--- config.mk ---
export PLATFORM = asap7
export DESIGN_NAME = writeback_ctrl
export DESIGN_NICKNAME = d
export VERILOG_FILES = /design/src/rtl/rvga_types.sv /design/src/rtl/wb_instret_counter.sv /design/src/rtl/writeback_ctrl.sv
export SDC_FILE = /design/constraint.sdc
export NUM_CORES = 1
export LEC_CHECK = 0
export ABC_CLOCK_PERIOD_IN_PS = 905
export BUFFER_PORTS_ARGS = -buffer_cell BUFx2_ASAP7_75t_R
export CELL_PAD_IN_SITES_DETAIL_PLACEMENT = 0
export CELL_PAD_IN_SITES_GLOBAL_PLACEMENT = 1
export CORE_MARGIN = 1
export CORE_UTILIZATION = 39
export CORNER = WC
export DETAILED_ROUTE_END_ITERATION = 12
export GPL_TIMING_DRIVEN = 0
export HOLD_SLACK_MARGIN = 10.0
export PLACE_DENSITY = 0.91
export SLEW_MARGIN = 20
export SYNTH_ARGS = -nofsm -noshare
export SYNTH_HDL_FRONTEND = slang
export SYNTH_SLANG_ARGS = --single-unit
--- constraint.sdc ---
# times in ps, capacitances in fF
create_clock -name clk_i -period 905 [get_ports clk_i]
set_clock_uncertainty 20 [all_clocks]
set_input_delay 45.25 -clock clk_i [delete_from_list [all_inputs] [get_ports clk_i]]
set_output_delay 45.25 -clock clk_i [all_outputs]
set_load 0.5 [all_outputs]
--- src/rtl/rvga_types.sv ---
// rtl/rvga_types.sv - shared writeback-stage types: word, writeback type, rd-mux select, FSM state
package rvga_types;

    localparam int RVGA_XLEN = 32;

    typedef logic [RVGA_XLEN-1:0] rvga_word;

    typedef enum logic [1:0] {
        WB_NONE = 2'd0,
        WB_ALU  = 2'd1,
        WB_LINK = 2'd2,
        WB_LOAD = 2'd3
    } wb_type_e;

    typedef enum logic [1:0] {
        RDMUX_ALU  = 2'd0,
        RDMUX_PC4  = 2'd1,
        RDMUX_LD   = 2'd2,
        RDMUX_ZERO = 2'd3
    } rdmux_sel_e;

    typedef enum logic [1:0] {
        IDLE    = 2'd0,
        HOLD    = 2'd1,
        WAIT_LD = 2'd2
    } wb_state_e;

endpackage

--- src/rtl/wb_instret_counter.sv ---
// rtl/wb_instret_counter.sv - 64-bit retired-instruction counter with enable and sync reset
// Only built when RVGA_INSTRET_EN is defined; otherwise no counter flops exist.
`ifdef RVGA_INSTRET_EN
module wb_instret_counter (
    input  logic        clk_i,
    input  logic        reset_i,
    input  logic        en_i,
    output logic [63:0] count_o
);

    logic [63:0] r_count;

    // Natural modulo-2^64 wrap from all-ones back to zero.
    always_ff @(posedge clk_i) begin
        if (reset_i) begin
            r_count <= '0;
        end else if (en_i) begin
            r_count <= r_count + 64'd1;
        end
    end

    assign count_o = r_count;

endmodule
`endif

--- src/rtl/writeback_ctrl.sv ---
// rtl/writeback_ctrl.sv - writeback-stage sequencer: holds one instruction, drives rd-mux and rf write
// Optional retired-instruction counter enabled by RVGA_INSTRET_EN.
module writeback_ctrl
    import rvga_types::*;
#(
    parameter int xlen_p           = 32,
    parameter int reg_addr_width_p = 5
) (
    input  logic                        clk_i,
    input  logic                        reset_i,
    input  logic                        valid_i,
    output logic                        ready_o,
    input  wb_type_e                    wb_type_i,
    input  logic [reg_addr_width_p-1:0] rd_addr_i,
    input  logic [xlen_p-1:0]           pc_i,
    input  logic [xlen_p-1:0]           alu_result_i,
    input  logic                        flush_i,
    input  logic                        ld_valid_i,
    input  logic                        ld_err_i,
    output logic [xlen_p-1:0]           pc_o,
    output logic [xlen_p-1:0]           alu_result_o,
    output logic [1:0]                  rdmux_sel_o,
    output logic                        rd_we_o,
    output logic [reg_addr_width_p-1:0] rd_addr_o,
    output logic                        busy_o,
    output logic [reg_addr_width_p-1:0] busy_rd_o,
    output logic                        ld_exc_o,
    output logic [63:0]                 instret_o
);

    wb_state_e                   r_state;
    wb_type_e                    r_type;
    logic [reg_addr_width_p-1:0] r_rd;
    logic [xlen_p-1:0]           r_pc;
    logic [xlen_p-1:0]           r_alu;

    wb_state_e w_next_state;
    logic      w_accept;
    logic      w_rd_nz;
    logic      w_retire;

    assign w_rd_nz = (r_rd != '0);

    always_ff @(posedge clk_i) begin
        if (reset_i) begin
            r_state <= IDLE;
            r_type  <= WB_NONE;
            r_rd    <= '0;
            r_pc    <= '0;
            r_alu   <= '0;
        end else begin
            r_state <= w_next_state;
            if (w_accept) begin
                r_type <= wb_type_i;
                r_rd   <= rd_addr_i;
                r_pc   <= pc_i;
                r_alu  <= alu_result_i;
            end
        end
    end

    // Outputs are also gated by reset_i so a response landing during reset is dropped.
    always_comb begin
        w_next_state = r_state;
        ready_o      = (r_state != WAIT_LD);
        w_accept     = valid_i && ready_o && !flush_i;
        rdmux_sel_o  = RDMUX_ZERO;
        rd_we_o      = 1'b0;
        ld_exc_o     = 1'b0;
        w_retire     = 1'b0;

        case (r_state)
            HOLD: begin
                case (r_type)
                    WB_ALU:  rdmux_sel_o = RDMUX_ALU;
                    WB_LINK: rdmux_sel_o = RDMUX_PC4;
                    default: rdmux_sel_o = RDMUX_ZERO;
                endcase
                rd_we_o  = ((r_type == WB_ALU) || (r_type == WB_LINK)) && w_rd_nz && !flush_i;
                w_retire = !flush_i;
            end
            WAIT_LD: begin
                rdmux_sel_o = RDMUX_LD;
                rd_we_o     = ld_valid_i && !ld_err_i && w_rd_nz && !flush_i;
                ld_exc_o    = ld_valid_i && ld_err_i && !flush_i;
                w_retire    = ld_valid_i && !ld_err_i && !flush_i;
            end
            default: ;
        endcase

        case (r_state)
            WAIT_LD: if (ld_valid_i) w_next_state = IDLE;
            default: begin
                if (w_accept) begin
                    w_next_state = (wb_type_i == WB_LOAD) ? WAIT_LD : HOLD;
                end else begin
                    w_next_state = IDLE;
                end
            end
        endcase

        if (flush_i) begin
            w_next_state = IDLE;
        end

        if (reset_i) begin
            rd_we_o  = 1'b0;
            ld_exc_o = 1'b0;
            w_retire = 1'b0;
        end
    end

    assign pc_o         = r_pc;
    assign alu_result_o = r_alu;
    assign rd_addr_o    = r_rd;
    assign busy_o       = (r_state != IDLE);
    assign busy_rd_o    = busy_o ? r_rd : '0;

`ifdef RVGA_INSTRET_EN
    wb_instret_counter u_instret_counter (
        .clk_i   (clk_i),
        .reset_i (reset_i),
        .en_i    (w_retire),
        .count_o (instret_o)
    );
`else
    logic w_unused_retire;
    assign w_unused_retire = w_retire;
    assign instret_o       = 64'd0;
`endif

endmodule

Word level (Yosys, flattened, before mapping)
Cells that the tools add are included.

operators by class
  add/sub/neg operators = 0
  multiply operators = 0
  div/mod/pow operators = 0
  $lt $le $gt $ge = 0
  eq/ne operators = 7
  shifts and indexed selects = 0
  mux-type cells = 11
  bitwise operators = 0
  reduce and logical (&&, ||, !) cells = 15

operator list
  operator                                              number
  logical AND 1 bit                                     9
  2-to-1 mux 2 bit                                      4
  one-hot mux 2 bit (2 select lines)                    2
  equality test 2 bit (second input constant)           3
  2-to-1 mux 5 bit                                      1
  nonzero test 5 bit                                    1
  equality test 2 x 1 -> 1 bit (second input constant)  2
  inequality test 2 bit (second input constant)         2
  2-to-1 mux 1 bit                                      3
  zero test 1 bit                                       2
  one-hot mux 1 bit (2 select lines)                    1
  nonzero test 2 bit                                    1
  OR reduction 2 bit                                    1
  logical OR 1 bit                                      1

word-level totals
  bits in registers = 73
  latch bits = 0
  bits in writable memories = 0
  memory bits (read-only) = 0
  input bits = 77
  output and inout port bits = 144
  memories = 0

Logic depth before layout (Yosys ltp)
Gate-level depths: netlist of run 1.

  word-level depth = 6
  gate-level depth with buffers = 7
  mapped depth without buffers = 4

Worst setup path after synthesis of run 1
OpenSTA, ideal clock, no wires.

  path kind = reg2reg
  from = register r_state[1]
  to = register r_alu[0] (netlist: alu_result_o[0])
  setup time = 26.8 ps
  arrival time = 317.4 ps
  required time = 858.2 ps
  setup slack = 540.8 ps
  cell stages (with the launch flop) = 8
  path buffers = 4
  clock period less this slack = 364.2 ps
  cells stage by stage = DFFHQNx1 -> INVx3 -> AO211x2 -> BUFx12f -> BUFx12f -> BUFx12f -> OA211x2 -> BUFx6f

on the way
  cells in the longest elaborated chain, start to end = 3

RTL lines
  item                             RTL line              RTL
  start: declaration               writeback_ctrl.sv:31  wb_state_e r_state;
  start signal: assignment         writeback_ctrl.sv:52  r_state <= w_next_state;
  inequality test 2 bit            writeback_ctrl.sv:65  ready_o = (r_state != WAIT_LD);
  logical AND 1 bit (2 in series)  writeback_ctrl.sv:66  w_accept = valid_i && ready_o && !flush_i;
  end signal: assignment           writeback_ctrl.sv:57  r_alu <= alu_result_i;
  end: declaration                 writeback_ctrl.sv:35  logic [xlen_p-1:0] r_alu;

No other way between the ends.
A chain may end at the register's enable or synchronous reset.

Worst setup path after layout of run 1
  from = register r_state[1]
  to = output port rd_we_o

on the way
  cells in the longest elaborated chain, start to end = 3
  elaborated cells between the ends (all ways) = 4
  those cells by class = eq/ne (2); mux (2)

RTL lines
  item                                                                 RTL line               RTL
  equality test 2 bit or equality test 2 x 1 -> 1 bit (tied branches)  writeback_ctrl.sv:72   case (r_state)
  one-hot mux 1 bit (2 select lines) *                                 writeback_ctrl.sv:72
  2-to-1 mux 1 bit *                                                   writeback_ctrl.sv:106  if (reset_i) begin
  end: declaration                                                     writeback_ctrl.sv:23   output logic rd_we_o,

Mark *: on every way between the ends. The rest lies on a longest branch, timed or not.

==> metrics.txt, run 1 <==
status finished, final reports clean; full die area 206 um^2; compound-cell area share of the yosys netlist 15.0%; Clk Latency, worst-skew pair between 90 and 100 ps; Seq/Total Area, Yosys 35.7%; CTS H-tree depth 3; Lkg Pwr 1.30 uW; Comb pwr share 27.4%; highest-count cells in the layout ignoring fill and taps 319 x BUFx2, 78 x INVx1, 73 x NAND2x1, 73 x DFFHQNx1, 71 x OA211x2; global-route wire length before repair about 2100 um; clock group share of total power 28.3%; Setup CP Type flip-flop to primary output; clk buf depth 2; RSZ-0062 raised after global routing no; Tcrit/Tclk final 48.3%; TritonRoute pass-1 iters 4; startpoint types flip-flop; commonest non-fill, non-tap cell in the layout BUFx2; IO buf count roughly 160; post-synth top area share 35.7%; overall routing resource usage 7.87%; Reg power frac 44.3%; xor/xnor share of the synthesized area less than 1%; Reg2Reg Setup Slack 495 ps; Setup crit end kind primary output; WP data arrival 372 ps; Slew headroom 66.6%; core area 150 um^2; Final Hold Fails 0; Fmax 2290 MHz; Die H 14.4 um; Worst Hold Class primary input to flip-flop; Placer Congestion 0.568; Area contributors post-synth DFFHQNx1 36%, BUFx6f 15%, OA211x2 14%; Synth cell types 21; CTS Root Cell BUFx4; Yosys top cell by area DFFHQNx1; num rows 45; CTS tree done; io pins 221; DRT Wirelength ~1300 um; average wire per standard cell 1.52 um; Post-CTS Setup Bufs 0; post-synthesis simple-gate area fraction 13.1%; post-DP HPWL approximately 1000 um; Yosys warning count 1; CTS clk-pin slew, worst paths 33 ps; Synth Instances 476; P_sw 45.9 uW; vias 4,555; largest net degree at the start of global routing 12; largest family of logic cells by synthesized area buffers and inverters; Slew @ Worst Pin 107 ps; Worst Path Required 840 ps; Mapped Area 59.6 um^2; Filler cells 755; synthesized area per cell 0.125 um^2; final net count 863; CTS sink cnt 73; grt total ovfl 0; Initial Util 39.9%; setup TNS 0 ps; Diodes inserted 0; Post-DRT Antenna Nets 0; Peak supply drop roughly 0.00096 V; flip-flop and latch area between 20 and 25 um^2; Final Max Tran Viols 0; final core occ 56.2%; pwr dens 2290 mW/mm^2; setup violators final 0; adder-cell share of the synthesized area 0%; Max FO, Critical Path 6; Seq cells post-synth between 70 and 80; Sw Ratio 23.9%; 1st-iter DRT viols 118; number of global-route vias before repair between 4,000 and 5,000; fin crit period 437 ps; Die Wd 14.4 um; Via density 5.18; layout cell share with drive strength beyond 1 about 62%; CTS buffer count 9; Multi-input gate area 16.9 um^2; Max Cap Violations 0; Int Power 145 uW; Layout area overhead 41.0%; Residual DRC 0
## logic make-up after synthesis
group | count (synthesis)
and+or+nand+nor | 88
other | 1
xor gates and xnor gates | 1
DFF | 73
buffers and inverters | 238
AOI/OAI and AO/OA | 75
## worst max-delay path: stages (launching register included)
cell,delay (ps)
DFFHQNx1,101
INVx3,30
AND4x1,47
AO21x1,26
AND4x1,46
BUFx2,31
## Yosys cell counts
library cell  number
OA33x2             1
INVx3              1
OA211x2           71
XNOR2x2            1
TIELOx1            1
BUFx4f             5
AND2x2             2
DFFHQNx1          73
BUFx12f            8
AND4x1             2
AO21x1             1
OR4x1              1
AO211x2            1
AOI211x1           1
AND5x1             2
BUFx6f            63
NOR2x1             7
INVx1             78
NAND2x1           73
OR3x1              1
BUFx2             83
## per-stage QoR
stage / cells / total power, uW / hold slack [ps] / setup WS [ps] / area [um^2]
5_1_grt: 880 / 199 / 20.8 / 450 / 84.1
2_1_floorplan: 539 / 123 / 19.0 / 541 / 62.4
6_report: 880 / 192 / 30.5 / 468 / 84.1
4_1_cts: 879 / 193 / 10.5 / 465 / 84.0
3_5_place_dp: 785 / 136 / 56.3 / 518 / 76.4
3_3_place_gp: 785 / 135 / 55.5 / 523 / 76.4
## registers in the layout, indices dropped and copies added, names as in the netlist
name          cells
pc_o             32
rd_addr_o         5
r_type            2
r_state           2
alu_result_o     32
## per-layer routing
metal	vias to the layer above	wire, um	GRT usage [%]	part of all wire (%)
M6	0	0	0	0
M1	1911	-	-	-
M2	2234	498	16.0	37
M5	0	83	3.17	6.2
M7	-	0	0	0
M4	118	147	4.63	11
M3	292	605	14.9	45
## layout make-up
class,count,area share [%]
Multi-Input combinational cell,164,20.1
Timing Repair Buffer,236,20.5
Inverter,79,4.14
Buffer,159,21.3
Clock buffer,15,2.24
Sequential cell,73,25.3
Tie cell,64,3.33
Tap cell,90,3.12
## repair_timing
item | 4_1_cts | 5_1_grt
gates resized for setup | 0 | 0
setup endpoints to repair | 0 | 0
hold buffers | 79 | 1
hold endpoints to repair | 71 | 1
## worst paths after layout
kind,startpoint,end,depth (start not counted)
worst max-delay path,r_state[1]$_SDFFE_PP0P_,rd_we_o,5
worst min-delay path,pc_i[21],pc_o[21]$_SDFFE_PP0P_,4
worst max register to register,r_state[1]$_SDFFE_PP0P_,r_state[1]$_SDFFE_PP0P_,8
worst min register to register,pc_o[15]$_SDFFE_PP0P_,pc_o[15]$_SDFFE_PP0P_,3
## power groups by stage
stage               clock (uW)  combinational (uW)  sequential [uW]
CTS                       55.5                52.6             85.3
global placement             0                47.5             87.9
detailed placement           0                47.8             88.0
finish                    54.3                52.7             85.2
floorplan                    0                35.2             87.5
global route              58.1                55.3             85.5
(Power assumes the default switching activity.)
==> inputs of run 2 (changes only) <==
- ABC_CLOCK_PERIOD_IN_PS: 905 -> 440
- CORE_UTILIZATION: 39 -> 36
- PLACE_DENSITY: 0.91 -> 0.85
- clock period: 905 -> 440 ps (I/O delays scaled with it)
==> run 2 against run 1 <==
Utilization decreased by 1.1 points. Critical path depth increased by 4. Hold slack got worse by 14 ps. Critical endpoint is now r_state[1]$_SDFFE_PP0P_. Total power increased by 110%.
==> metrics.txt, run 2 (synthesis results as in run 1) <==
status finished, final reports clean (unchanged); RSZ-0062 raised after global routing no (unchanged); IO buf count 156 (unchanged); setup violators final 0 (unchanged); Initial Util 36.7% (was 39.9%); slowest cell on the critical path DFFHQNx1 (unchanged); Fmax 2340 MHz; Residual DRC 0 (unchanged); Peak supply drop 0.00157 V (was 0.000960 V); global-route wire length before repair 2300 um (was 2110 um); Reg2Reg Setup Slack 12 ps (was 495 ps); number of global-route vias before repair 5,097 (was 4,522); CTS buffer count 9 (unchanged); CTS resizes 0 (unchanged); CTS tree done (unchanged); pwr dens 4540 mW/mm^2 (was 2290 mW/mm^2); WP data arrival 486 ps (was 372 ps); fin crit period between 400 and 500 ps; DRT Wirelength 1430 um (was 1330 um); CTS sink cnt 73 (unchanged); core area 162 um^2 (was 150 um^2); Setup CP Type flip-flop to flip-flop (was flip-flop to primary output); Final Instance Area 89.6 um^2 (was 84.1 um^2); Layout area overhead 50.2% (was 41.0%); Clk Latency, worst-skew pair 92 ps (was 91 ps); grt total ovfl 0 (unchanged); most used cell, CP BUFx2 (was AND4x1); post-DP HPWL 1050 um (was 1020 um); io pins 221 (unchanged); highest-count cells in the layout ignoring fill and taps 393 x BUFx2, 78 x INVx1, 73 x NAND2x1, 73 x DFFHQNx1, 71 x OA211x2 (was 319 x BUFx2, 78 x INVx1, 73 x NAND2x1, 73 x DFFHQNx1, 71 x OA211x2); average wire per standard cell 1.49 um (was 1.52 um); cell area after placement 76.5 um^2 (was 76.4 um^2); clk buf depth 2 (unchanged); Max Cap Violations 0 (unchanged); Final Max Tran Viols 0 (unchanged); Die Wd 14.9 um (was 14.4 um); WL M3 657 um (was 605 um); Max FO, Critical Path 10 (was 6); Slew headroom 69.3% (was 66.6%); worst path cell trace INVx3, AO211x2, BUFx12f, BUFx6f, OA33x2, BUFx2, NOR2x1, BUFx2, BUFx2 (was INVx3, AND4x1, AO21x1, AND4x1, BUFx2); Worst Hold Class primary input to flip-flop (unchanged); full die area 221 um^2 (was 206 um^2); Slew @ Worst Pin 98.3 ps (was 107 ps); Setup Slack @ Placement 55.8 ps (was 518 ps); Diodes inserted 0 (unchanged); Post-DRT Antenna Nets 0 (unchanged); Worst Path Required 498 ps (was 840 ps); Crit path largest cell delay 99 ps (was 101 ps); commonest non-fill, non-tap cell in the layout BUFx2 (unchanged); Post-CTS Setup Bufs 0 (unchanged); CTS Root Cell BUFx4 (unchanged); Post-CTS Hold Buffers 153 (was 79); Tcrit/Tclk final 97.2%; final net count 936 (was 863); Placer Congestion 0.570 (was 0.568); layout cell share with drive strength beyond 1 64.9% (was 61.6%); Via density 5.06 (was 5.18); CTS clk-pin slew, worst paths 36 ps (was 33 ps); largest net degree at the start of global routing 12 (unchanged); WL M2 530 um (was 498 um); num rows 47 (was 45); TritonRoute pass-1 iters 3 (was 4); Die H 14.9 um (was 14.4 um); # placed instances 789 (was 785); setup TNS 0 ps (unchanged); overall routing resource usage 8.00% (was 7.87%); Setup crit end kind flip-flop (was primary output); Lkg Pwr 1.37 uW (was 1.30 uW); Worst Reg-to-Reg Cells 9 (was 8); Final Hold Fails 0 (unchanged); vias 4,846 (was 4,555); 1st-iter DRT viols 88 (was 118); startpoint types flip-flop (unchanged); M4 wire len 134 um (was 147 um); non-filler cells, final 957 (was 880); Hold Crit Depth 4 (unchanged); setup ws final 12.4 ps (was 468 ps); CTS H-tree depth 3 (unchanged)
[run 2: path summary, 6_finish.rpt]
path,from,to
worst max-delay path,r_state[1]$_SDFFE_PP0P_,r_state[1]$_SDFFE_PP0P_
worst min-delay path,wb_type_i[1],r_type[1]$_SDFFE_PP0P_
worst max register to register,r_state[1]$_SDFFE_PP0P_,r_state[1]$_SDFFE_PP0P_
worst min register to register,pc_o[27]$_SDFFE_PP0P_,pc_o[27]$_SDFFE_PP0P_
[run 2: metal layers]
layer  GRT usage (%)  vias up  share of wire, %
M7                 0        -                 0
M1                 -     2057                 -
M2              16.0     2366                37
M4              3.47      123               9.4
M3              15.4      300                46
M5              4.33        0               7.4
M6                 0        0                 0
[run 2: power breakdown]
| part | internal, uW | switching (uW) |
|---|---|---|
| Clock | 63.4 | 52.3 |
| Sequential | 167 | 7.81 |
| Combinational | 76.8 | 37.8 |
| Total | 307 | 97.8 |
[run 2: layout make-up]
class	count	area, um^2
inverters	79	3.48
multi-input cells	164	16.9
fillers	866	72.8
tie cells	64	2.80
repair buffers	309	22.5
flip-flops and latches	73	21.3
well taps	94	2.74
clock buffers	15	1.92
plain buffers	159	17.9
[run 2: through the flow]
stage / hold slack (ps) / utilization, % / power (uW)
3_3_place_gp: 32.4 / 47.1 / 277
2_1_floorplan: -4.21 / - / 251
3_5_place_dp: 33.1 / 47.1 / 278
4_1_cts: 13.5 / 55.1 / 409
6_report: 16.8 / 55.1 / 406
5_1_grt: 10.1 / 55.1 / 421
[run 2: critical path: cells and delay by family (launching register included)]
kind | cells | cell delay [ps]
DFF | 1 | 99
AOI/OAI and AO/OA | 2 | 102
and+or+nand+nor | 1 | 14
buffers and inverters | 6 | 177
